The PDK used here is ASAP7 with modified .lib files: the timing, capacitance and power values were changed, while the .lef, .gds and wire RC files are unchanged. All results below are for the modified .lib, and differ from what the original PDK gives.

--- src/rtl/arith_rs_if.sv ---
// Dispatch, CDB and issue bundle between the dispatch stage, the arithmetic
// reservation station (slave) and the functional unit it feeds.
interface arith_rs_if #(
   parameter int XLEN       = 32,
   parameter int ROB_SIZE   = 256,
   parameter int RS_ENTRIES = 4
);
   localparam int TW = $clog2(ROB_SIZE);
   localparam int CW = $clog2(RS_ENTRIES + 1);

   logic            flush;
   logic            disp_valid;
   logic            disp_ready;
   logic [TW-1:0]   disp_rob_entry;
   logic [2:0]      disp_type;
   logic            disp_additional_info;
   logic            disp_rs1_rdy;
   logic [XLEN-1:0] disp_rs1_val;
   logic [TW-1:0]   disp_rs1_tag;
   logic            disp_rs2_rdy;
   logic [XLEN-1:0] disp_rs2_val;
   logic [TW-1:0]   disp_rs2_tag;
   logic            cdb_valid;
   logic [TW-1:0]   cdb_rob_entry;
   logic [XLEN-1:0] cdb_value;
   logic            issue_valid;
   logic [2:0]      issue_type;
   logic            issue_additional_info;
   logic [TW-1:0]   issue_rob_entry;
   logic [XLEN-1:0] issue_rs1;
   logic [XLEN-1:0] issue_rs2;
   logic [CW-1:0]   occupancy;

   modport master (
      output flush, disp_valid, disp_rob_entry, disp_type, disp_additional_info,
             disp_rs1_rdy, disp_rs1_val, disp_rs1_tag,
             disp_rs2_rdy, disp_rs2_val, disp_rs2_tag,
             cdb_valid, cdb_rob_entry, cdb_value,
      input  disp_ready, issue_valid, issue_type, issue_additional_info,
             issue_rob_entry, issue_rs1, issue_rs2, occupancy
   );

   modport slave (
      input  flush, disp_valid, disp_rob_entry, disp_type, disp_additional_info,
             disp_rs1_rdy, disp_rs1_val, disp_rs1_tag,
             disp_rs2_rdy, disp_rs2_val, disp_rs2_tag,
             cdb_valid, cdb_rob_entry, cdb_value,
      output disp_ready, issue_valid, issue_type, issue_additional_info,
             issue_rob_entry, issue_rs1, issue_rs2, occupancy
   );
endinterface

--- src/rtl/arith_rs_scheduler.sv ---
// Collapsing-queue reservation station for the arithmetic FU: issues the oldest ready entry, 1 cycle after it becomes ready.
// No issue backpressure; disp_ready drops when full. ARITH_RS_CDB_BYPASS_EN lets a dispatch capture a same-cycle CDB broadcast.
module arith_rs_scheduler #(
   parameter int XLEN       = 32,
   parameter int ROB_SIZE   = 256,
   parameter int RS_ENTRIES = 4
) (
   input  logic       clk,
   input  logic       rst,
   arith_rs_if.slave  rs_if
);
   localparam int TW = $clog2(ROB_SIZE);
   localparam int CW = $clog2(RS_ENTRIES + 1);
   localparam logic [CW-1:0] FULL_CNT = CW'(RS_ENTRIES);

   typedef struct packed {
      logic            valid;
      logic [2:0]      typ;
      logic            info;
      logic [TW-1:0]   rob;
      logic            rs1_rdy;
      logic [XLEN-1:0] rs1_val;
      logic [TW-1:0]   rs1_tag;
      logic            rs2_rdy;
      logic [XLEN-1:0] rs2_val;
      logic [TW-1:0]   rs2_tag;
   } ent_t;

   ent_t            ent_q [RS_ENTRIES];
   ent_t            ent_d [RS_ENTRIES];
   ent_t            woke  [RS_ENTRIES+1];
   ent_t            sel_ent;
   ent_t            new_ent;
   logic [CW-1:0]   count_q, count_d;
   logic [CW-1:0]   sel_idx, wr_idx;
   logic            sel_found;
   logic            disp_ready;
   logic            disp_fire;

   logic            issue_valid_q, issue_valid_d;
   logic [2:0]      issue_type_q, issue_type_d;
   logic            issue_info_q, issue_info_d;
   logic [TW-1:0]   issue_rob_q, issue_rob_d;
   logic [XLEN-1:0] issue_rs1_q, issue_rs1_d;
   logic [XLEN-1:0] issue_rs2_q, issue_rs2_d;

   function automatic ent_t wake(input ent_t e, input logic v,
                                 input logic [TW-1:0] tag, input logic [XLEN-1:0] val);
      ent_t r;
      r = e;
      if (v && e.valid && !e.rs1_rdy && e.rs1_tag == tag) begin
         r.rs1_rdy = 1'b1;
         r.rs1_val = val;
      end
      if (v && e.valid && !e.rs2_rdy && e.rs2_tag == tag) begin
         r.rs2_rdy = 1'b1;
         r.rs2_val = val;
      end
      return r;
   endfunction

`ifdef ARITH_RS_CDB_BYPASS_EN
   assign disp_ready = !rst && (count_q < FULL_CNT);
`else
   // Without the bypass a dispatch could miss a broadcast aimed at its own sources.
   assign disp_ready = !rst && (count_q < FULL_CNT) && !rs_if.cdb_valid;
`endif
   assign disp_fire = rs_if.disp_valid && disp_ready;

   // Oldest-first select, from registered state only.
   always_comb begin
      sel_found = 1'b0;
      sel_idx   = '0;
      sel_ent   = '0;
      for (int i = 0; i < RS_ENTRIES; i++) begin
         if (!sel_found && ent_q[i].valid && ent_q[i].rs1_rdy && ent_q[i].rs2_rdy) begin
            sel_found = 1'b1;
            sel_idx   = CW'(i);
            sel_ent   = ent_q[i];
         end
      end
   end

   always_comb begin
      new_ent         = '0;
      new_ent.valid   = 1'b1;
      new_ent.typ     = rs_if.disp_type;
      new_ent.info    = rs_if.disp_additional_info;
      new_ent.rob     = rs_if.disp_rob_entry;
      new_ent.rs1_rdy = rs_if.disp_rs1_rdy;
      new_ent.rs1_val = rs_if.disp_rs1_val;
      new_ent.rs1_tag = rs_if.disp_rs1_tag;
      new_ent.rs2_rdy = rs_if.disp_rs2_rdy;
      new_ent.rs2_val = rs_if.disp_rs2_val;
      new_ent.rs2_tag = rs_if.disp_rs2_tag;
`ifdef ARITH_RS_CDB_BYPASS_EN
      new_ent = wake(new_ent, rs_if.cdb_valid, rs_if.cdb_rob_entry, rs_if.cdb_value);
`endif
   end

   always_comb begin
      for (int i = 0; i < RS_ENTRIES; i++) begin
         woke[i] = wake(ent_q[i], rs_if.cdb_valid, rs_if.cdb_rob_entry, rs_if.cdb_value);
      end
      woke[RS_ENTRIES] = '0;

      // After an issue the first free slot is one lower, hence count-1.
      wr_idx = sel_found ? (count_q - CW'(1)) : count_q;
      for (int i = 0; i < RS_ENTRIES; i++) begin
         if (sel_found && (CW'(i) >= sel_idx)) begin
            ent_d[i] = woke[i+1];
         end else begin
            ent_d[i] = woke[i];
         end
         if (disp_fire && (wr_idx == CW'(i))) begin
            ent_d[i] = new_ent;
         end
      end
      count_d = count_q + CW'(disp_fire) - CW'(sel_found);

      issue_valid_d = sel_found;
      issue_type_d  = issue_type_q;
      issue_info_d  = issue_info_q;
      issue_rob_d   = issue_rob_q;
      issue_rs1_d   = issue_rs1_q;
      issue_rs2_d   = issue_rs2_q;
      if (sel_found) begin
         issue_type_d = sel_ent.typ;
         issue_info_d = sel_ent.info;
         issue_rob_d  = sel_ent.rob;
         issue_rs1_d  = sel_ent.rs1_val;
         issue_rs2_d  = sel_ent.rs2_val;
      end

      if (rs_if.flush) begin
         for (int i = 0; i < RS_ENTRIES; i++) begin
            ent_d[i] = '0;
         end
         count_d       = '0;
         issue_valid_d = 1'b0;
      end
   end

   always_ff @(posedge clk) begin
      if (rst) begin
         for (int i = 0; i < RS_ENTRIES; i++) begin
            ent_q[i] <= '0;
         end
         count_q       <= '0;
         issue_valid_q <= 1'b0;
         issue_type_q  <= '0;
         issue_info_q  <= 1'b0;
         issue_rob_q   <= '0;
         issue_rs1_q   <= '0;
         issue_rs2_q   <= '0;
      end else begin
         for (int i = 0; i < RS_ENTRIES; i++) begin
            ent_q[i] <= ent_d[i];
         end
         count_q       <= count_d;
         issue_valid_q <= issue_valid_d;
         issue_type_q  <= issue_type_d;
         issue_info_q  <= issue_info_d;
         issue_rob_q   <= issue_rob_d;
         issue_rs1_q   <= issue_rs1_d;
         issue_rs2_q   <= issue_rs2_d;
      end
   end

   assign rs_if.disp_ready            = disp_ready;
   assign rs_if.issue_valid           = issue_valid_q;
   assign rs_if.issue_type            = issue_type_q;
   assign rs_if.issue_additional_info = issue_info_q;
   assign rs_if.issue_rob_entry       = issue_rob_q;
   assign rs_if.issue_rs1             = issue_rs1_q;
   assign rs_if.issue_rs2             = issue_rs2_q;
   assign rs_if.occupancy             = count_q;
endmodule

--- src/flat_wrapper.sv ---
// flat-port wrapper written by rule: the top's interface ports become plain ports
module arith_rs_scheduler_flat 
#(
   parameter int XLEN       = 32,
   parameter int ROB_SIZE   = 256,
   parameter int RS_ENTRIES = 4
)
  (clk, rst, rs_if_flush, rs_if_disp_valid, rs_if_disp_rob_entry, rs_if_disp_type, rs_if_disp_additional_info, rs_if_disp_rs1_rdy, rs_if_disp_rs1_val, rs_if_disp_rs1_tag, rs_if_disp_rs2_rdy, rs_if_disp_rs2_val, rs_if_disp_rs2_tag, rs_if_cdb_valid, rs_if_cdb_rob_entry, rs_if_cdb_value, rs_if_disp_ready, rs_if_issue_valid, rs_if_issue_type, rs_if_issue_additional_info, rs_if_issue_rob_entry, rs_if_issue_rs1, rs_if_issue_rs2, rs_if_occupancy);
  arith_rs_if #(.XLEN(XLEN), .ROB_SIZE(ROB_SIZE), .RS_ENTRIES(RS_ENTRIES)) rs_if_i ();
  input  logic clk;
  input  logic rst;
  input wire logic [$bits(rs_if_i.flush)-1:0] rs_if_flush;
  input wire logic [$bits(rs_if_i.disp_valid)-1:0] rs_if_disp_valid;
  input wire logic [$bits(rs_if_i.disp_rob_entry)-1:0] rs_if_disp_rob_entry;
  input wire logic [$bits(rs_if_i.disp_type)-1:0] rs_if_disp_type;
  input wire logic [$bits(rs_if_i.disp_additional_info)-1:0] rs_if_disp_additional_info;
  input wire logic [$bits(rs_if_i.disp_rs1_rdy)-1:0] rs_if_disp_rs1_rdy;
  input wire logic [$bits(rs_if_i.disp_rs1_val)-1:0] rs_if_disp_rs1_val;
  input wire logic [$bits(rs_if_i.disp_rs1_tag)-1:0] rs_if_disp_rs1_tag;
  input wire logic [$bits(rs_if_i.disp_rs2_rdy)-1:0] rs_if_disp_rs2_rdy;
  input wire logic [$bits(rs_if_i.disp_rs2_val)-1:0] rs_if_disp_rs2_val;
  input wire logic [$bits(rs_if_i.disp_rs2_tag)-1:0] rs_if_disp_rs2_tag;
  input wire logic [$bits(rs_if_i.cdb_valid)-1:0] rs_if_cdb_valid;
  input wire logic [$bits(rs_if_i.cdb_rob_entry)-1:0] rs_if_cdb_rob_entry;
  input wire logic [$bits(rs_if_i.cdb_value)-1:0] rs_if_cdb_value;
  output wire logic [$bits(rs_if_i.disp_ready)-1:0] rs_if_disp_ready;
  output wire logic [$bits(rs_if_i.issue_valid)-1:0] rs_if_issue_valid;
  output wire logic [$bits(rs_if_i.issue_type)-1:0] rs_if_issue_type;
  output wire logic [$bits(rs_if_i.issue_additional_info)-1:0] rs_if_issue_additional_info;
  output wire logic [$bits(rs_if_i.issue_rob_entry)-1:0] rs_if_issue_rob_entry;
  output wire logic [$bits(rs_if_i.issue_rs1)-1:0] rs_if_issue_rs1;
  output wire logic [$bits(rs_if_i.issue_rs2)-1:0] rs_if_issue_rs2;
  output wire logic [$bits(rs_if_i.occupancy)-1:0] rs_if_occupancy;
  assign rs_if_i.flush = rs_if_flush;
  assign rs_if_i.disp_valid = rs_if_disp_valid;
  assign rs_if_i.disp_rob_entry = rs_if_disp_rob_entry;
  assign rs_if_i.disp_type = rs_if_disp_type;
  assign rs_if_i.disp_additional_info = rs_if_disp_additional_info;
  assign rs_if_i.disp_rs1_rdy = rs_if_disp_rs1_rdy;
  assign rs_if_i.disp_rs1_val = rs_if_disp_rs1_val;
  assign rs_if_i.disp_rs1_tag = rs_if_disp_rs1_tag;
  assign rs_if_i.disp_rs2_rdy = rs_if_disp_rs2_rdy;
  assign rs_if_i.disp_rs2_val = rs_if_disp_rs2_val;
  assign rs_if_i.disp_rs2_tag = rs_if_disp_rs2_tag;
  assign rs_if_i.cdb_valid = rs_if_cdb_valid;
  assign rs_if_i.cdb_rob_entry = rs_if_cdb_rob_entry;
  assign rs_if_i.cdb_value = rs_if_cdb_value;
  assign rs_if_disp_ready = rs_if_i.disp_ready;
  assign rs_if_issue_valid = rs_if_i.issue_valid;
  assign rs_if_issue_type = rs_if_i.issue_type;
  assign rs_if_issue_additional_info = rs_if_i.issue_additional_info;
  assign rs_if_issue_rob_entry = rs_if_i.issue_rob_entry;
  assign rs_if_issue_rs1 = rs_if_i.issue_rs1;
  assign rs_if_issue_rs2 = rs_if_i.issue_rs2;
  assign rs_if_occupancy = rs_if_i.occupancy;
  arith_rs_scheduler #(.XLEN(XLEN), .ROB_SIZE(ROB_SIZE), .RS_ENTRIES(RS_ENTRIES)) u_core (.clk(clk), .rst(rst), .rs_if(rs_if_i));
endmodule
--- config.mk ---
export PLATFORM = asap7
export DESIGN_NAME = arith_rs_scheduler_flat
export DESIGN_NICKNAME = d
export VERILOG_FILES = /design/src/rtl/arith_rs_if.sv /design/src/rtl/arith_rs_scheduler.sv /design/src/flat_wrapper.sv
export SDC_FILE = /design/constraint.sdc
export NUM_CORES = 1
export LEC_CHECK = 0
export ABC_AREA = 1
export ABC_CLOCK_PERIOD_IN_PS = 470
export BUFFER_PORTS_ARGS = -buffer_cell BUFx2_ASAP7_75t_R
export CAP_MARGIN = 5
export CORE_MARGIN = 0.5
export CORE_UTILIZATION = 55
export CORNER = TC
export DETAILED_ROUTE_END_ITERATION = 6
export GPL_TIMING_DRIVEN = 1
export PLACE_DENSITY = 0.75
export SETUP_SLACK_MARGIN = 10.0
export SYNTH_ARGS = -nofsm -noshare
export SYNTH_HDL_FRONTEND = slang
export SYNTH_SLANG_ARGS = --single-unit
export TC_NLDM_LIB_FILES = /design/modified/asap7sc7p5t_AO_RVT_TT_nldm_211120.lib /design/modified/asap7sc7p5t_INVBUF_RVT_TT_nldm_220122.lib /design/modified/asap7sc7p5t_OA_RVT_TT_nldm_211120.lib /design/modified/asap7sc7p5t_SIMPLE_RVT_TT_nldm_211120.lib /design/modified/asap7sc7p5t_SEQ_RVT_TT_nldm_220123.lib
--- constraint.sdc ---
# times in ps, capacitances in fF
create_clock -name clk -period 470 [get_ports clk]
set_input_delay 47 -clock clk [delete_from_list [all_inputs] [get_ports clk]]
set_output_delay 47 -clock clk [all_outputs]
set_load 0.5 [all_outputs]
--- asap7_excerpts/config.mk ---
# From asap7/config.mk (excerpt)
# The design's config.mk overrides what is set with ?=.
export DONT_USE_CELLS          = *x1p*_ASAP7* *xp*_ASAP7*
export DONT_USE_CELLS          += SDF* ICG*
export IO_PLACER_H             ?= M4
export IO_PLACER_V             ?= M5
export MIN_ROUTING_LAYER       ?= M2
export MIN_CLK_ROUTING_LAYER   ?= M4
export MAX_ROUTING_LAYER       ?= M7
--- asap7_excerpts/tech.lef ---
# From asap7/lef/asap7_tech_1x_201209.lef (excerpt)
LAYER M2
  TYPE ROUTING ;
  DIRECTION HORIZONTAL ;
  WIDTH 0.018 ;
  PITCH 0.045 0.036 ;
END M2
LAYER M3
  TYPE ROUTING ;
  DIRECTION VERTICAL ;
  PITCH 0.036 ;
  WIDTH 0.018 ;
END M3
LAYER M4
  TYPE ROUTING ;
  DIRECTION HORIZONTAL ;
  PITCH 0.048 ;
  WIDTH 0.024 ;
END M4
LAYER M5
  TYPE ROUTING ;
  DIRECTION VERTICAL ;
  PITCH 0.048 ;
  WIDTH 0.024 ;
END M5
LAYER M6
  TYPE ROUTING ;
  DIRECTION HORIZONTAL ;
  PITCH 0.064 ;
  WIDTH 0.032 ;
END M6
LAYER M7
  TYPE ROUTING ;
  DIRECTION VERTICAL ;
  PITCH 0.064 ;
  WIDTH 0.032 ;
  TYPE ROUTING ;
  DIRECTION VERTICAL ;
END M7
# From asap7/lef/asap7sc7p5t_28_R_1x_220121a.lef (excerpt)
SITE asap7sc7p5t
  CLASS CORE ;
  SIZE 0.054 BY 0.270 ;
END asap7sc7p5t
--- asap7_excerpts/setRC.tcl ---
# From asap7/setRC.tcl (excerpt)
# kohm/um and fF/um, for estimates until the routed wires are extracted.
set_layer_rc -layer M2 -resistance 4.62311E-02 -capacitance 1.84542E-01
set_layer_rc -layer M3 -resistance 3.63251E-02 -capacitance 1.53955E-01
set_layer_rc -layer M4 -resistance 2.03083E-02 -capacitance 1.89434E-01
set_layer_rc -layer M5 -resistance 1.93005E-02 -capacitance 1.71593E-01
set_layer_rc -layer M6 -resistance 1.18619E-02 -capacitance 1.76146E-01
set_layer_rc -layer M7 -resistance 1.25311E-02 -capacitance 1.47030E-01
set_wire_rc -signal -resistance 3.23151E-02 -capacitance 1.73323E-01
set_wire_rc -clock -resistance 5.13971E-02 -capacitance 1.44549E-01
--- asap7_excerpts/modified/cells.lib ---
/* modified .lib: these are not the original PDK's values */
/* Excerpt of the modified library that the flow read. It holds, for a selection of cell families,
   the type with the most instances after synthesis (run 1). Some cells of the worst setup path
   after synthesis (run 1) are included. Some of that path's arcs have their delay table, with only
   the index points near the path's slews and loads. Of an arc's conditions, only those that set its
   delay on the path are kept. Further tables are examples, with their first few index points only.
   Units and nominal conditions, the same in each file, are given once. Everything else is left out.
   */
/* /design/modified/asap7sc7p5t_AO_RVT_TT_nldm_211120.lib (modified) */
library (asap7sc7p5t_AO_RVT_TT_nldm_211120) {
  delay_model : table_lookup;
  capacitive_load_unit (1,ff);
  leakage_power_unit : "1pW";
  time_unit : "1ps";
  voltage_unit : "1V";
  input_threshold_pct_fall : 50;
  input_threshold_pct_rise : 50;
  nom_voltage : 0.7;
  output_threshold_pct_fall : 50;
  output_threshold_pct_rise : 50;
  slew_lower_threshold_pct_fall : 10;
  slew_lower_threshold_pct_rise : 10;
  slew_upper_threshold_pct_fall : 90;
  slew_upper_threshold_pct_rise : 90;
  lu_table_template (delay_template_7x7_x1) {
    variable_1 : input_net_transition;
    variable_2 : total_output_net_capacitance;
  }
  cell (AO21x1_ASAP7_75t_R) {
    area : 0.08748;
    leakage_power () {
      value : 128.613;
    }
    pin (Y) {
      direction : output;
      function : "(A1 * A2) + (B)";
    }
    pin (A1) {
      direction : input;
      capacitance : 0.733953;
    }
    pin (A2) {
      direction : input;
      capacitance : 0.752426;
    }
    pin (B) {
      direction : input;
      capacitance : 0.753373;
    }
  }
  cell (AOI21x1_ASAP7_75t_R) {
    area : 0.11664;
    pin (Y) {
      direction : output;
      function : "(!A1 * !B) + (!A2 * !B)";
      timing () {
        related_pin : "A2";
        timing_sense : negative_unate;
        timing_type : combinational;
        cell_rise (delay_template_7x7_x1) {
          index_1 ("20, 40");
          index_2 ("0.36, 0.72");
          values ( \
            "14.5888, 16.5161", \
            "18.3389, 20.6814" \
          );
        }
      }
    }
    pin (A1) {
      direction : input;
      capacitance : 1.46853;
    }
    pin (A2) {
      direction : input;
      capacitance : 1.27154;
    }
    pin (B) {
      direction : input;
      capacitance : 1.49737;
    }
  }
}
/* /design/modified/asap7sc7p5t_INVBUF_RVT_TT_nldm_220122.lib (modified) */
library (asap7sc7p5t_INVBUF_RVT_TT_nldm_211120) {
  lu_table_template (delay_template_7x7_x1) {
    variable_1 : input_net_transition;
    variable_2 : total_output_net_capacitance;
  }
  cell (BUFx2_ASAP7_75t_R) {
    area : 0.0729;
    leakage_power () {
      value : 105.048;
    }
    pin (Y) {
      direction : output;
      function : "A";
    }
    pin (A) {
      direction : input;
      capacitance : 0.539622;
    }
  }
  cell (BUFx3_ASAP7_75t_R) {
    area : 0.08748;
    pin (Y) {
      direction : output;
      function : "A";
      timing () {
        related_pin : "A";
        timing_sense : positive_unate;
        timing_type : combinational;
        cell_fall (delay_template_7x7_x1) {
          index_1 ("5, 10, 20, 40");
          index_2 ("2.88, 5.76, 11.52, 23.04");
          values ( \
            "19.9987, 23.9829, 31.0319, 44.4827", \
            "21.8004, 25.783, 32.856, 46.3152", \
            "25.6906, 29.6512, 36.5447, 49.9915", \
            "32.3911, 36.483, 43.5822, 56.9023" \
          );
        }
      }
    }
    pin (A) {
      direction : input;
      capacitance : 0.635886;
    }
  }
  cell (INVx1_ASAP7_75t_R) {
    area : 0.04374;
    leakage_power () {
      value : 49.624;
    }
    pin (Y) {
      direction : output;
      function : "!A";
      timing () {
        related_pin : "A";
        timing_sense : negative_unate;
        timing_type : combinational;
        cell_rise (delay_template_7x7_x1) {
          index_1 ("5, 10");
          index_2 ("0.72, 1.44");
          values ( \
            "8.15044, 11.6127", \
            "10.2652, 13.7068" \
          );
        }
      }
    }
    pin (A) {
      direction : input;
      capacitance : 0.675722;
    }
  }
}
/* /design/modified/asap7sc7p5t_OA_RVT_TT_nldm_211120.lib (modified) */
library (asap7sc7p5t_OA_RVT_TT_nldm_211120) {
  lu_table_template (delay_template_7x7_x1) {
    variable_1 : input_net_transition;
    variable_2 : total_output_net_capacitance;
  }
  cell (OA21x2_ASAP7_75t_R) {
    area : 0.10206;
    leakage_power () {
      value : 112.028;
    }
    pin (Y) {
      direction : output;
      function : "(A1 * B) + (A2 * B)";
      timing () {
        related_pin : "B";
        timing_sense : positive_unate;
        timing_type : combinational;
        when : "(A1 * !A2)";
        cell_rise (delay_template_7x7_x1) {
          index_1 ("20, 40, 80");
          index_2 ("1.44, 2.88");
          values ( \
            "29.7742, 34.1049", \
            "34.5683, 38.9517", \
            "41.7634, 46.266" \
          );
        }
      }
    }
    pin (A1) {
      direction : input;
      capacitance : 0.565778;
    }
    pin (A2) {
      direction : input;
      capacitance : 0.596589;
    }
    pin (B) {
      direction : input;
      capacitance : 0.584107;
    }
  }
}
/* /design/modified/asap7sc7p5t_SIMPLE_RVT_TT_nldm_211120.lib (modified) */
library (asap7sc7p5t_SIMPLE_RVT_TT_nldm_211120) {
  lu_table_template (delay_template_7x7_x1) {
    variable_1 : input_net_transition;
    variable_2 : total_output_net_capacitance;
  }
  power_lut_template (power_template_7x7_x1) {
    variable_1 : input_transition_time;
    variable_2 : total_output_net_capacitance;
  }
  cell (AND2x2_ASAP7_75t_R) {
    area : 0.08748;
    leakage_power () {
      value : 98.8588;
    }
    pin (Y) {
      direction : output;
      function : "(A * B)";
      timing () {
        related_pin : "A";
        timing_sense : positive_unate;
        timing_type : combinational;
        cell_rise (delay_template_7x7_x1) {
          index_1 ("5, 10, 20");
          index_2 ("1.44, 2.88");
          values ( \
            "18.8367, 22.3102", \
            "20.0109, 23.4739", \
            "22.2488, 25.7058" \
          );
        }
      }
    }
    pin (A) {
      direction : input;
      capacitance : 0.65249;
    }
    pin (B) {
      direction : input;
      capacitance : 0.710535;
    }
  }
  cell (FAx1_ASAP7_75t_R) {
    area : 0.20412;
    leakage_power () {
      value : 125.192;
    }
    pin (CON) {
      direction : output;
      function : "(!A * !B) + (!A * !CI) + (!B * !CI)";
      timing () {
        related_pin : "A";
        timing_sense : negative_unate;
        timing_type : combinational;
        cell_rise (delay_template_7x7_x1) {
          index_1 ("5, 10");
          index_2 ("0.72, 1.44");
          values ( \
            "18.4578, 23.8724", \
            "19.9953, 25.4615" \
          );
        }
      }
    }
    pin (SN) {
      direction : output;
      function : "(A * B * !CI) + (A * !B * CI) + (!A * B * CI) + (!A * !B * !CI)";
    }
    pin (A) {
      direction : input;
      capacitance : 1.73561;
    }
    pin (B) {
      direction : input;
      capacitance : 1.89687;
    }
    pin (CI) {
      direction : input;
      capacitance : 1.41974;
    }
  }
  cell (NAND2x1_ASAP7_75t_R) {
    area : 0.08748;
    leakage_power () {
      value : 76.6378;
    }
    pin (Y) {
      direction : output;
      function : "(!A) + (!B)";
      internal_power () {
        related_pin : "B";
        rise_power (power_template_7x7_x1) {
          index_1 ("5, 10, 20");
          index_2 ("0.72, 1.44, 2.88");
          values ( \
            "0.335438, 0.348782, 0.359589", \
            "0.322242, 0.332696, 0.344789", \
            "0.309187, 0.317142, 0.329191" \
          );
        }
      }
    }
    pin (A) {
      direction : input;
      capacitance : 1.29714;
    }
    pin (B) {
      direction : input;
      capacitance : 1.29733;
    }
  }
  cell (NAND2x2_ASAP7_75t_R) {
    area : 0.1458;
    pin (Y) {
      direction : output;
      function : "(!A) + (!B)";
      timing () {
        related_pin : "A";
        timing_sense : negative_unate;
        timing_type : combinational;
        cell_rise (delay_template_7x7_x1) {
          index_1 ("20, 40, 80");
          index_2 ("2.88, 5.76, 11.52");
          values ( \
            "14.0175, 18.4019, 27.0356", \
            "18.9626, 24.0646, 32.7891", \
            "26.011, 32.8847, 43.738" \
          );
        }
      }
    }
    pin (A) {
      direction : input;
      capacitance : 2.51789;
    }
    pin (B) {
      direction : input;
      capacitance : 2.67177;
    }
  }
  cell (NOR2x1_ASAP7_75t_R) {
    area : 0.08748;
    leakage_power () {
      value : 47.5964;
    }
    pin (Y) {
      direction : output;
      function : "(!A * !B)";
      timing () {
        related_pin : "A";
        timing_sense : negative_unate;
        timing_type : combinational;
        cell_rise (delay_template_7x7_x1) {
          index_1 ("5, 10");
          index_2 ("0.72, 1.44, 2.88");
          values ( \
            "8.16661, 10.6354, 15.4988", \
            "9.48967, 11.9779, 16.8667" \
          );
        }
      }
      internal_power () {
        related_pin : "B";
        rise_power (power_template_7x7_x1) {
          index_1 ("5, 10");
          index_2 ("0.72, 1.44, 2.88");
          values ( \
            "0.360368, 0.367431, 0.372506", \
            "0.348943, 0.35981, 0.362825" \
          );
        }
      }
    }
    pin (A) {
      direction : input;
      capacitance : 1.30177;
    }
    pin (B) {
      direction : input;
      capacitance : 1.32233;
    }
  }
  cell (OR2x2_ASAP7_75t_R) {
    area : 0.08748;
    pin (Y) {
      direction : output;
      function : "(A) + (B)";
      timing () {
        related_pin : "A";
        timing_sense : positive_unate;
        timing_type : combinational;
        cell_rise (delay_template_7x7_x1) {
          index_1 ("20, 40");
          index_2 ("1.44, 2.88");
          values ( \
            "16.9504, 19.3501", \
            "21.1867, 23.6135" \
          );
        }
      }
    }
    pin (A) {
      direction : input;
      capacitance : 0.456045;
    }
    pin (B) {
      direction : input;
      capacitance : 0.468688;
    }
  }
  cell (OR3x1_ASAP7_75t_R) {
    area : 0.08748;
    leakage_power () {
      value : 72.1141;
    }
    pin (Y) {
      direction : output;
      function : "(A) + (B) + (C)";
    }
    pin (A) {
      direction : input;
      capacitance : 0.532358;
    }
    pin (B) {
      direction : input;
      capacitance : 0.497756;
    }
    pin (C) {
      direction : input;
      capacitance : 0.498013;
    }
  }
  cell (XNOR2x2_ASAP7_75t_R) {
    area : 0.16038;
    leakage_power () {
      value : 189.23;
    }
    pin (Y) {
      direction : output;
      function : "(A * B) + (!A * !B)";
      timing () {
        related_pin : "A";
        timing_sense : positive_unate;
        timing_type : combinational;
        when : "B";
        cell_rise (delay_template_7x7_x1) {
          index_1 ("5, 10, 20");
          index_2 ("1.44, 2.88");
          values ( \
            "20.5566, 24.0258", \
            "21.6404, 25.1092", \
            "23.7508, 27.2081" \
          );
        }
      }
    }
    pin (A) {
      direction : input;
      capacitance : 1.26445;
    }
    pin (B) {
      direction : input;
      capacitance : 1.22245;
    }
  }
}
/* /design/modified/asap7sc7p5t_SEQ_RVT_TT_nldm_220123.lib (modified) */
library (asap7sc7p5t_SEQ_RVT_TT_nldm_220123) {
  lu_table_template (delay_template_7x7) {
    variable_1 : input_net_transition;
    variable_2 : total_output_net_capacitance;
  }
  power_lut_template (passive_power_template_7x1) {
    variable_1 : input_transition_time;
  }
  cell (DFFHQNx1_ASAP7_75t_R) {
    area : 0.2916;
    leakage_power () {
      value : 156.221;
    }
    pin (QN) {
      direction : output;
      function : "IQN";
      timing () {
        related_pin : "CLK";
        timing_sense : non_unate;
        timing_type : rising_edge;
        cell_fall (delay_template_7x7) {
          index_1 ("5, 10, 20");
          index_2 ("0.72, 1.44, 2.88");
          values ( \
            "49.9362, 55.692, 64.8394", \
            "51.8488, 57.6032, 66.7514", \
            "55.4474, 61.2033, 70.3497" \
          );
        }
      }
    }
    pin (CLK) {
      direction : input;
      capacitance : 0.650388;
      internal_power () {
        when : "(!D * !QN)";
        fall_power (passive_power_template_7x1) {
          index_1 ("5, 10, 20");
          values ( \
            "0.711558, 0.707302, 0.699987" \
          );
        }
      }
    }
    pin (D) {
      direction : input;
      capacitance : 0.765586;
    }
    ff (IQN,IQNN) {
      clocked_on : "CLK";
      next_state : "!D";
    }
  }
}
(results with the modified .lib)
---- Cells and area after synthesis (run 1), for the excerpt's cell types ----
instances and area
  cell                           count  area (um^2)
  NAND2x1                        945    82.669
  NOR2x1                         551    48.201
  DFFHQNx1                       460    134.136
  INVx1                          337    14.740
  BUFx2                          327    23.838
  AO21x1                         311    27.206
  AOI21x1                        276    32.193
  OR3x1                          253    22.132
  AND2x2                         144    12.597
  OA21x2                         100    10.206
  XNOR2x2                        42     6.736
  BUFx3                          42     3.674
  NAND2x2                        5      0.729
  OR2x2                          4      0.350
  FAx1                           1      0.204
  types not in the excerpt (14)  491    64.152
  all cells                      4289   483.764

---- Worst setup path after synthesis (run 1), arc by arc ----
Ideal clock, no wire load.
start of the path
  path kind ............................... reg2reg
  clock arrival at the launching flip-flop .. 0.0 ps
arc by arc
  cell      timing arc  edge in and out  slew at the input (ps)  load capacitance (fF)  arc delay (ps)  arrival at the output (ps)
  DFFHQNx1  CLK -> QN   rise -> fall     0.0                     0.64                   47.4            47.4
  BUFx3     A -> Y      fall -> fall     19.8                    5.22                   28.8            76.2
  OR3x1     B -> Y      fall -> fall     17.4                    0.64                   21.2            97.4
  BUFx3     A -> Y      fall -> fall     8.1                     7.04                   26.7            124.1
  NAND2x2   A -> Y      fall -> rise     21.5                    4.26                   16.5            140.6
  OR2x2     A -> Y      rise -> rise     20.5                    0.54                   15.6            156.2
  BUFx2     A -> Y      rise -> rise     6.0                     3.91                   24.4            180.5
  OR3x1     A -> Y      rise -> rise     22.3                    2.99                   19.6            200.2
  NAND2x1   B -> Y      rise -> fall     21.1                    4.49                   17.0            217.2
  OR3x1     A -> Y      fall -> fall     24.8                    0.54                   21.4            238.5
  BUFx2     A -> Y      fall -> fall     7.8                     3.55                   25.1            263.6
  BUFx3     A -> Y      fall -> fall     17.5                    6.68                   29.8            293.4
  BUFx3     A -> Y      fall -> fall     20.7                    12.70                  38.2            331.6
  AOI21x1   A2 -> Y     fall -> rise     34.7                    0.58                   18.7            350.3
  OA21x2    B -> Y      rise -> rise     23.8                    0.77                   28.7            379.0
end of the path
  data arrival time ....................... 379.0 ps
  required time ........................... 447.7 ps
  setup slack ............................. 68.7 ps

(results with the modified .lib)
==> run metrics, run 1 <==
status finished, violations left; failing checks max-slew violations; Final Cell Area between 500 and 600 um2; CP max stage delay 73 ps; number of DRC markers in iteration 0 roughly 610; syn nets 4429; Die X slightly above 30 um; max cap viols 0; largest cells by area after synthesis DFFHQNx1 (28%), NAND2x1 (17%), NOR2x1 (10%); Synth Flop Type DFFHQNx1; H-tree depth 1; Critical Path Sink Type register; global-route wire length before repair between 15000 and 20000 um; hpwl dp between 8000 and 9000 um; Post-route DRC 0; die area roughly 940 um2; Hold Startpoint rs_if_cdb_value[1]; CP Launch Type register; Final nets 4724; internal power roughly 2100 uW; most common cell after layout, fill and taps aside NAND2x1; Final Hold Viols 0; P_sw around 730 uW; share of layout cells above drive strength 1 0.232; vias per inst 7.85; Yosys reg bits 460; Clock Pin Slew Worst Setup and Hold Paths about 26 ps; Cell Pwr Density 5430 mW/mm2; Highest Clock Rate about 2.2 GHz; register area share after synthesis 0.277; slowest CP cell DFFHQNx1; CTS tree built; Worst Path Max Fanout 70; Post-Synthesis Cells 4289; Final setup viols 0; CP arrival approximately 550 ps; grt total ovfl 0; Routed WL about 13000 um; Mapped Area 484 um2; placed inst area between 400 and 500 um2; largest net degree at the start of global routing roughly 120; critical path buffer and inverter count 4; CORE AREA 871 um2; Root Driver BUFx8; worst vdd ir about 3700 uV; Slew @ Worst Pin 347 ps; RR Startpoint u_core.ent_q[0][284]; router iterations before antenna repair 6; Slew HR -0.0847; Worst Setup SP u_core.ent_q[0][284]; final worst-path cycle share 0.979; YS warnings 1; Final ANT Viol Nets 0; WL/cell 2.70 um; Leakage between 0.4 and 0.5 uW; type of the most critical hold path in -> reg; synthesized area per cell 0.113 um2; GP Congestion slightly below 0.6; Initial Util 0.555; via count about 38000; RSZ-0062 raised after global routing no; switching share of power 0.254; cell taking the most area after synthesis DFFHQNx1; crit-path cells INVx2 -> AND3x2 -> OR3x1 -> BUFx10 -> CKINVDCx8 -> BUFx3 -> AO21x1 -> AOI21x1; Port Buffers roughly 220; WP data required between 500 and 600 ps; GRT Util Overall 0.165; Layout area overhead 9.14%; CTS Buffer Depth 3; Slew Limit Fails 31; asr flop ratio synth 0; Clock Latency Late Sink between 100 and 150 ps; Yosys cell types 29; sequential fraction of design power 0.503; clk sink count 460; Layout Skew ~12 ps; I/O pins 220; most frequent cells in the layout NAND2x1 (945), NOR2x1 (551), BUFx2 (549); CTS buffer count 30; Crit Path Category reg -> reg; DIE HEIGHT between 30 and 40 um; vias in the first global route between 30000 and 40000; Clk pwr share 0.382; power share of the combinational group 0.115; setup_tns 0 ps; clock period minus worst slack 460 ps; delay-heaviest family, CP buffers and inverters; Ant. Diodes 0; top cell type's share of synthesized area 0.277; FP Rows between 100 and 150
==> Yosys cell counts (2+ instances only) <==
| cell type | instances |
|---|---|
| NAND2x1 | 945 |
| NOR2x1 | 551 |
| DFFHQNx1 | 460 |
| INVx1 | 337 |
| BUFx2 | 327 |
| AO21x1 | 311 |
| AOI21x1 | 276 |
| OR3x1 | 253 |
| NAND3x1 | 164 |
| AND2x2 | 144 |
| OA21x2 | 100 |
| OAI21x1 | 96 |
| OR4x1 | 81 |
| BUFx3 | 42 |
| XNOR2x2 | 42 |
| AO22x1 | 38 |
| OA211x2 | 38 |
| AND3x1 | 31 |
| XOR2x2 | 24 |
| BUFx6f | 6 |
| NAND2x2 | 5 |
| BUFx4f | 4 |
| OR2x2 | 4 |
| AND4x1 | 2 |
| AOI211x1 | 2 |
| BUFx5 | 2 |
| INVx2 | 2 |
==> worst reg2reg max path, delay by kind of cell, from the launching register on <==
kind / cells / stage delay, ps
compound gates: 2 / 83
buf+inv: 4 / 216
simple gates: 2 / 68
flops: 1 / 73
==> flip-flops by register name (all words and copies together) (netlist names) <==
| signal | count |
|---|---|
| u_core.rs_if.issue_rs1 | 32 |
| u_core.rs_if.occupancy | 3 |
| u_core.rs_if.issue_rs2 | 32 |
| u_core.rs_if.issue_additional_info | 1 |
| u_core.rs_if.issue_type | 3 |
| u_core.rs_if.issue_valid | 1 |
| u_core.ent_q | 380 |
| u_core.rs_if.issue_rob_entry | 8 |
==> through the flow <==
| stage | power, uW | util | hold slack, ps | cells | worst slack, ps |
|---|---|---|---|---|---|
| 3_5_place_dp | 1790 | 0.564 | 76.4 | 4493 | 6.75 |
| 4_1_cts | 2860 | 0.605 | 0.0613 | 4873 | 14.4 |
| 5_1_grt | 2900 | 0.606 | 0.206 | 4881 | 8.59 |
| 2_1_floorplan | 1730 | - | 56.4 | 4289 | 68.7 |
| 3_3_place_gp | 1790 | 0.564 | 76.0 | 4493 | 19.2 |
| 6_report | 2870 | 0.606 | 0.980 | 4881 | 10.0 |
==> worst paths after layout <==
path	end	cells after the start	slack (ps)
min	u_core.ent_q[0][104]	5	1
max	u_core.rs_if.issue_rs2[17]	8	10
max reg2reg	u_core.rs_if.issue_rs2[17]	8	10
min reg2reg	u_core.rs_if.issue_additional_info	2	73
==> power groups by stage <==
stage               logic [uW]  registers, uW  clock network [uW]
floorplan                  230           1500                   0
global placement           287           1500                   0
detailed placement         288           1500                   0
CTS                        326           1450                1090
global route               338           1440                1120
finish                     329           1440                1090
==> repair_timing <==
| item | in CTS | in global routing |
|---|---|---|
| endpoints found under the setup margin | 6 | 107 |
| setup buffers | 0 | 1 |
| gates resized for setup | 1 | 4 |
| endpoints found under the hold margin | 377 | 7 |
| hold buffers | 324 | 6 |
==> final cells by class <==
| class | instances | area (um2) |
|---|---|---|
| Fill cell | 4910 | 343 |
| Multi-Input combinational cell | 3109 | 306 |
| Sequential cell | 460 | 134 |
| Timing Repair Buffer | 644 | 53.2 |
| Inverter | 339 | 15.4 |
| Clock buffer | 39 | 10.4 |
| Tap cell | 273 | 7.96 |
| Clock inverter | 17 | 1.15 |
==> routing by layer <==
metal  vias up  part of all wire  GRT usage  wire length (um)
M1       14300                 -          -                 -
M2       20800              0.33      0.381              4290
M3        3003              0.51      0.364              6770
M4         268              0.14     0.0341              1860
M5           0             0.018     0.0173               241
M6           0                 0          0                 0
M7           -                 0          0                 0
==> logic make-up after synthesis <==
kind of cell    after synthesis  share of synthesized area
fa+ha+maj                     1                   0.000422
simple gates               2181                      0.422
buf+inv                     720                     0.0908
compound gates              861                      0.187
flops                       460                      0.277
xor+xnor                     66                     0.0219
Note: power is estimated with default switching activity, not from simulation.
==> run 2, diff against run 1 <==
ABC_CLOCK_PERIOD_IN_PS = 530   (was 470)
GPL_TIMING_DRIVEN = not set   (was 1)
clock period = 530 ps   (was 470 ps; I/O delays follow)
(results with the modified .lib)
==> run 2 against run 1 <==
The flow now finishes without violations. Via count decreased by 0.89%. Worst setup slack improved by 36 ps. First-iteration DRC count decreased by 0.33%. Critical endpoint is now u_core.rs_if.issue_type[1].
==> run metrics, run 2 (synthesized netlist as in run 1, its figures left out) <==
final setup margin roughly 46 ps; Final Hold Viols 0; Post-route DRC 0; most common cell after layout, fill and taps aside NAND2x1; Final nets about 4700; WP data required 626 ps; GRT Util Overall 0.166; CTS buffer count 30; Routed WL between 10000 and 15000 um; PostCTS Resize Cnt 0; Multi-input gate area about 310 um2; switching share of power 0.253; largest net degree at the start of global routing about 120; Die X between 30 and 40 um; Leakage 0.401 uW; I/O pins between 200 and 250; Clock Latency Late Sink around 110 ps; Clock Pin Slew Worst Setup and Hold Paths 20 ps; max cap viols 0; router iterations before antenna repair 4; power share of the combinational group 0.114; die area 940 um2; H-tree depth 1; CP arrival 580 ps; CORE AREA between 800 and 900 um2; CTS Buffer Depth 3; hpwl dp a little over 8000 um; worst vdd ir around 3200 uV; P_sw between 600 and 700 uW; Fill cells approximately 4900; status finished clean; vias in the first global route ~34000; clk sink count 460; Cell Pwr Density about 4900 mW/mm2; WL/cell 2.73 um; FP Rows between 100 and 150; GP Congestion 0.589; RSZ-0062 raised after global routing no; number of DRC markers in iteration 0 609; Slew Limit Fails 0; internal power 1890 uW; Layout area overhead 7.89%; Worst Path Max Fanout 70; clock period minus worst slack slightly below 500 ps; Ant. Diodes 0; Final setup viols 0; CP Launch Type register; CTS tree built; Crit Path Category reg -> reg; Setup WS pre-CTS 53.0 ps; Port Buffers about 220; vias per inst between 7 and 8; type of the most critical hold path in -> reg; via count 38000; grt total ovfl 0; global-route wire length before repair 19400 um; Slew @ Worst Pin between 200 and 250 ps; Layout Skew between 10 and 15 ps; max FFs per register 380; DIE HEIGHT 30.7 um; Root Driver BUFx8; Highest Clock Rate slightly above 2 GHz; Largest Register u_core.ent_q; sequential fraction of design power 0.505; Initial Util 0.555; share of layout cells above drive strength 1 0.218; FF+latch area 134 um2; Slew HR 0.235; setup_tns 0 ps; Clk pwr share 0.381; Critical Path Sink Type register; final worst-path cycle share 0.914; Final ANT Viol Nets 0; most frequent cells in the layout NAND2x1 (945), NOR2x1 (551), BUFx2 (467)
-- run 2: cell count changes in the layout (fill, tap and decap cells not counted), sizes merged --
| cell | change |
|---|---|
| BUF | -74 |
| INV | -2 |
-- run 2: worst paths after layout --
kind,startpoint,to,slack [ps],cells past startpoint
min reg2reg,u_core.ent_q[0][338],u_core.rs_if.issue_rs1[4],76,2
min,rs_if_disp_rs2_val[28],u_core.ent_q[0][321],4,5
max,u_core.ent_q[0][284],u_core.rs_if.issue_type[1],46,8
max reg2reg,u_core.ent_q[0][284],u_core.rs_if.issue_type[1],46,8
-- run 2: stage by stage --
step                      hold slack (ps)  utilization  total power (uW)  cells  cell area [um2]
final                                3.77        0.599              2540   4805              522
after global routing                0.657        0.599              2570   4805              522
after CTS                          0.0974        0.599              2530   4804              522
after detailed placement             76.2        0.565              1590   4503              492
after global placement               75.7        0.565              1590   4503              492
after floorplan                      62.4            -              1540   4289              484
-- run 2: timing repair --
item | in CTS | in global routing
endpoints found under the hold margin | 365 | 1
setup buffers | 0 | 0
hold buffers | 247 | 1
-- run 2: area by class of cell --
type                            instances  area share
Multi-Input combinational cell       3109       0.586
Sequential cell                       460       0.257
Timing Repair Buffer                  570      0.0905
Inverter                              339      0.0291
Clock buffer                           39      0.0200
Tap cell                              273      0.0153
Clock inverter                         15     0.00240
-- run 2: power by group through the flow --
stage                     clock network [uW]  registers [uW]  logic [uW]
after CTS                                963            1280         287
final                                    966            1280         289
after global placement                     0            1330         254
after floorplan                            0            1330         204
after global routing                     995            1280         297
after detailed placement                   0            1330         255
-- run 2: worst max-delay path, stage by stage, from the launching register on --
cell and delay (ps):
DFFHQNx1 70, INVx1 28, AND3x1 51, OR3x1 27
BUFx10 56, INVx4 80, BUFx3 68, AO21x1 43
AOI21x1 19
-- run 2: layer usage --
metal | up-vias | wire length, um | part of all wire | track usage
M1 | 14200 | - | - | -
M6 | 0 | 0 | 0 | 0
M4 | 310 | 1830 | 0.14 | 0.0317
M2 | 20600 | 4270 | 0.33 | 0.386
M3 | 2950 | 6670 | 0.51 | 0.358
M5 | 0 | 361 | 0.027 | 0.0273
M7 | - | 0 | 0 | 0
==> run 3, diff against run 2 <==
CORE_ASPECT_RATIO = 1.2   (was not set)
(results with the modified .lib)
==> run 3 against run 2 <==
Global-route usage about the same. Worst hold slack got worse by 0.84 ps. Worst setup slack got worse by 4.9 ps. Clock power fell by 2.8%. Largest power group unchanged. First-iteration DRC count shrank 0.66%.
==> run metrics, run 3 (synthesized netlist as in run 1, its figures left out) <==
Final nets around 4600; Slew HR 0.0337; CTS tree built; Clock Pin Slew Worst Setup and Hold Paths 22 ps; I/O pins 220; Clock Latency Late Sink 116 ps; GP Congestion ~0.60; slowest CP cell NOR2x1; CTS buffer count 29; Die X between 20 and 30 um; Setup WS pre-CTS 62.9 ps; Final Cell Area 520 um2; RSZ-0062 raised after global routing no; number of DRC markers in iteration 0 605; Max Used Layer M6; Initial Util 0.553; clk sink count 460; type of the most critical hold path in -> reg; crit-path cells OR3x1 -> BUFx3 -> NOR2x1 -> BUFx3 -> AO22x1 -> OR3x1 -> AO21x1 -> AND2x2; most common cell after layout, fill and taps aside NAND2x1; via count 38000; largest net degree at the start of global routing ~110; hold path cells 5; grt total ovfl 0; Leakage between 0.3 and 0.4 uW; clock period minus worst slack 489 ps; Critical Path Sink Type register; worst vdd ir 4620 uV; Largest Register u_core.ent_q; M2 wire length 4070 um; Routed WL 13200 um; final worst-path cycle share 0.923; status finished clean; vias per inst approximately 8; most frequent cells in the layout NAND2x1 (945), NOR2x1 (551), DFFHQNx1 (460); H-tree depth 1; CORE AREA 875 um2; GRT Util Overall 0.166; Port Buffers 219; Slew Limit Fails 0; M3 Routed Length roughly 7000 um; Root Driver BUFx8; Finished Layout Cells between 4000 and 5000; share of layout cells above drive strength 1 0.214; CP arrival about 590 ps; DIE HEIGHT 33.5 um; Highest Clock Rate ~2 GHz; die area ~940 um2; CTS Buffer Depth 3; critical path buffer and inverter count 2; final setup margin around 41 ps; placed inst area 492 um2; Levels on crit path 8; hpwl dp 8460 um; global-route wire length before repair ~19000 um; routed length on M4 approximately 1700 um; Fill cells 4988; router iterations before antenna repair 5; max cap viols 0; vias in the first global route roughly 34000; Worst Path Max Fanout 39; Layout area overhead 7.57%; Ant. Diodes 0; WL/cell around 2.8 um; CP max stage delay 97 ps; Post-route DRC 0; buffer count from post-CTS setup fixing 0; setup_tns 0 ps; Crit Path Category reg -> reg; cell total after placement ~4500; delay-heaviest family, CP simple AND/OR/NAND/NOR gates; Final Hold Viols 0; Reg2Reg Depth 8; Final ANT Viol Nets 0; Cell Pwr Density roughly 4800 mW/mm2; CP Launch Type register; Final setup viols 0; FP Rows 120; max FFs per register 380; Slew @ Worst Pin a little over 300 ps; WP data required 633 ps; Layout Skew around 14 ps
-- run 3: changes by cell type in the layout (fill, tap and decap cells not counted), sizes merged --
cell	previous run	this run
BUF	609	576
INV	353	361
-- run 3: path summary, 6_finish.rpt --
| check | startpoint | slack, ps | end |
|---|---|---|---|
| setup reg to reg | u_core.ent_q[0][189] | 41 | u_core.rs_if.issue_rs1[1] |
| hold / removal | rs_if_disp_rs2_val[21] | 3 | u_core.ent_q[0][314] |
| setup / recovery | u_core.ent_q[0][189] | 41 | u_core.rs_if.issue_rs1[1] |
| hold reg to reg | u_core.ent_q[0][275] | 76 | u_core.ent_q[0][275] |
-- run 3: final cells by class --
type                            count  area, um2  share of cell area
Clock inverter                     23       2.20             0.00423
Multi-Input combinational cell   3109        306               0.587
Clock buffer                       30       8.98              0.0173
Sequential cell                   460        134               0.258
Inverter                          339       15.2              0.0292
Timing Repair Buffer              546       45.4              0.0873
Tap cell                          301       8.78              0.0169
-- run 3: routing by layer --
| metal | GRT usage | vias up |
|---|---|---|
| M6 | 0 | 0 |
| M5 | 0.0399 | 4 |
| M4 | 0.0268 | 344 |
| M2 | 0.358 | 20600 |
| M7 | 0 | - |
| M3 | 0.374 | 2893 |
| M1 | - | 14100 |
-- run 3: stage by stage --
stage / hold WS, ps / utilization / power (uW)
floorplan: 62.4 / - / 1540
global placement: 75.4 / 0.563 / 1590
detailed placement: 75.6 / 0.563 / 1590
CTS: 0.0826 / 0.595 / 2500
global route: 0.0260 / 0.595 / 2540
finish: 2.93 / 0.595 / 2510
-- run 3: timing repair --
item                                   in CTS  in global routing
endpoints found under the hold margin     371                  1
hold buffers                              229                  1
resized for setup                           0                  0
-- run 3: tightest hold or removal path: stages --
cell and delay (ps):
BUFx2 16, BUFx2 20, BUFx2 21, NAND2x1 10, AOI21x1 11
-- run 3: where the power goes --
group | switching (uW) | total (uW) | internal [uW]
clock network | 498 | 939 | 441
registers | 2.48 | 1280 | 1280
logic | 163 | 289 | 126
total | 664 | 2510 | 1840
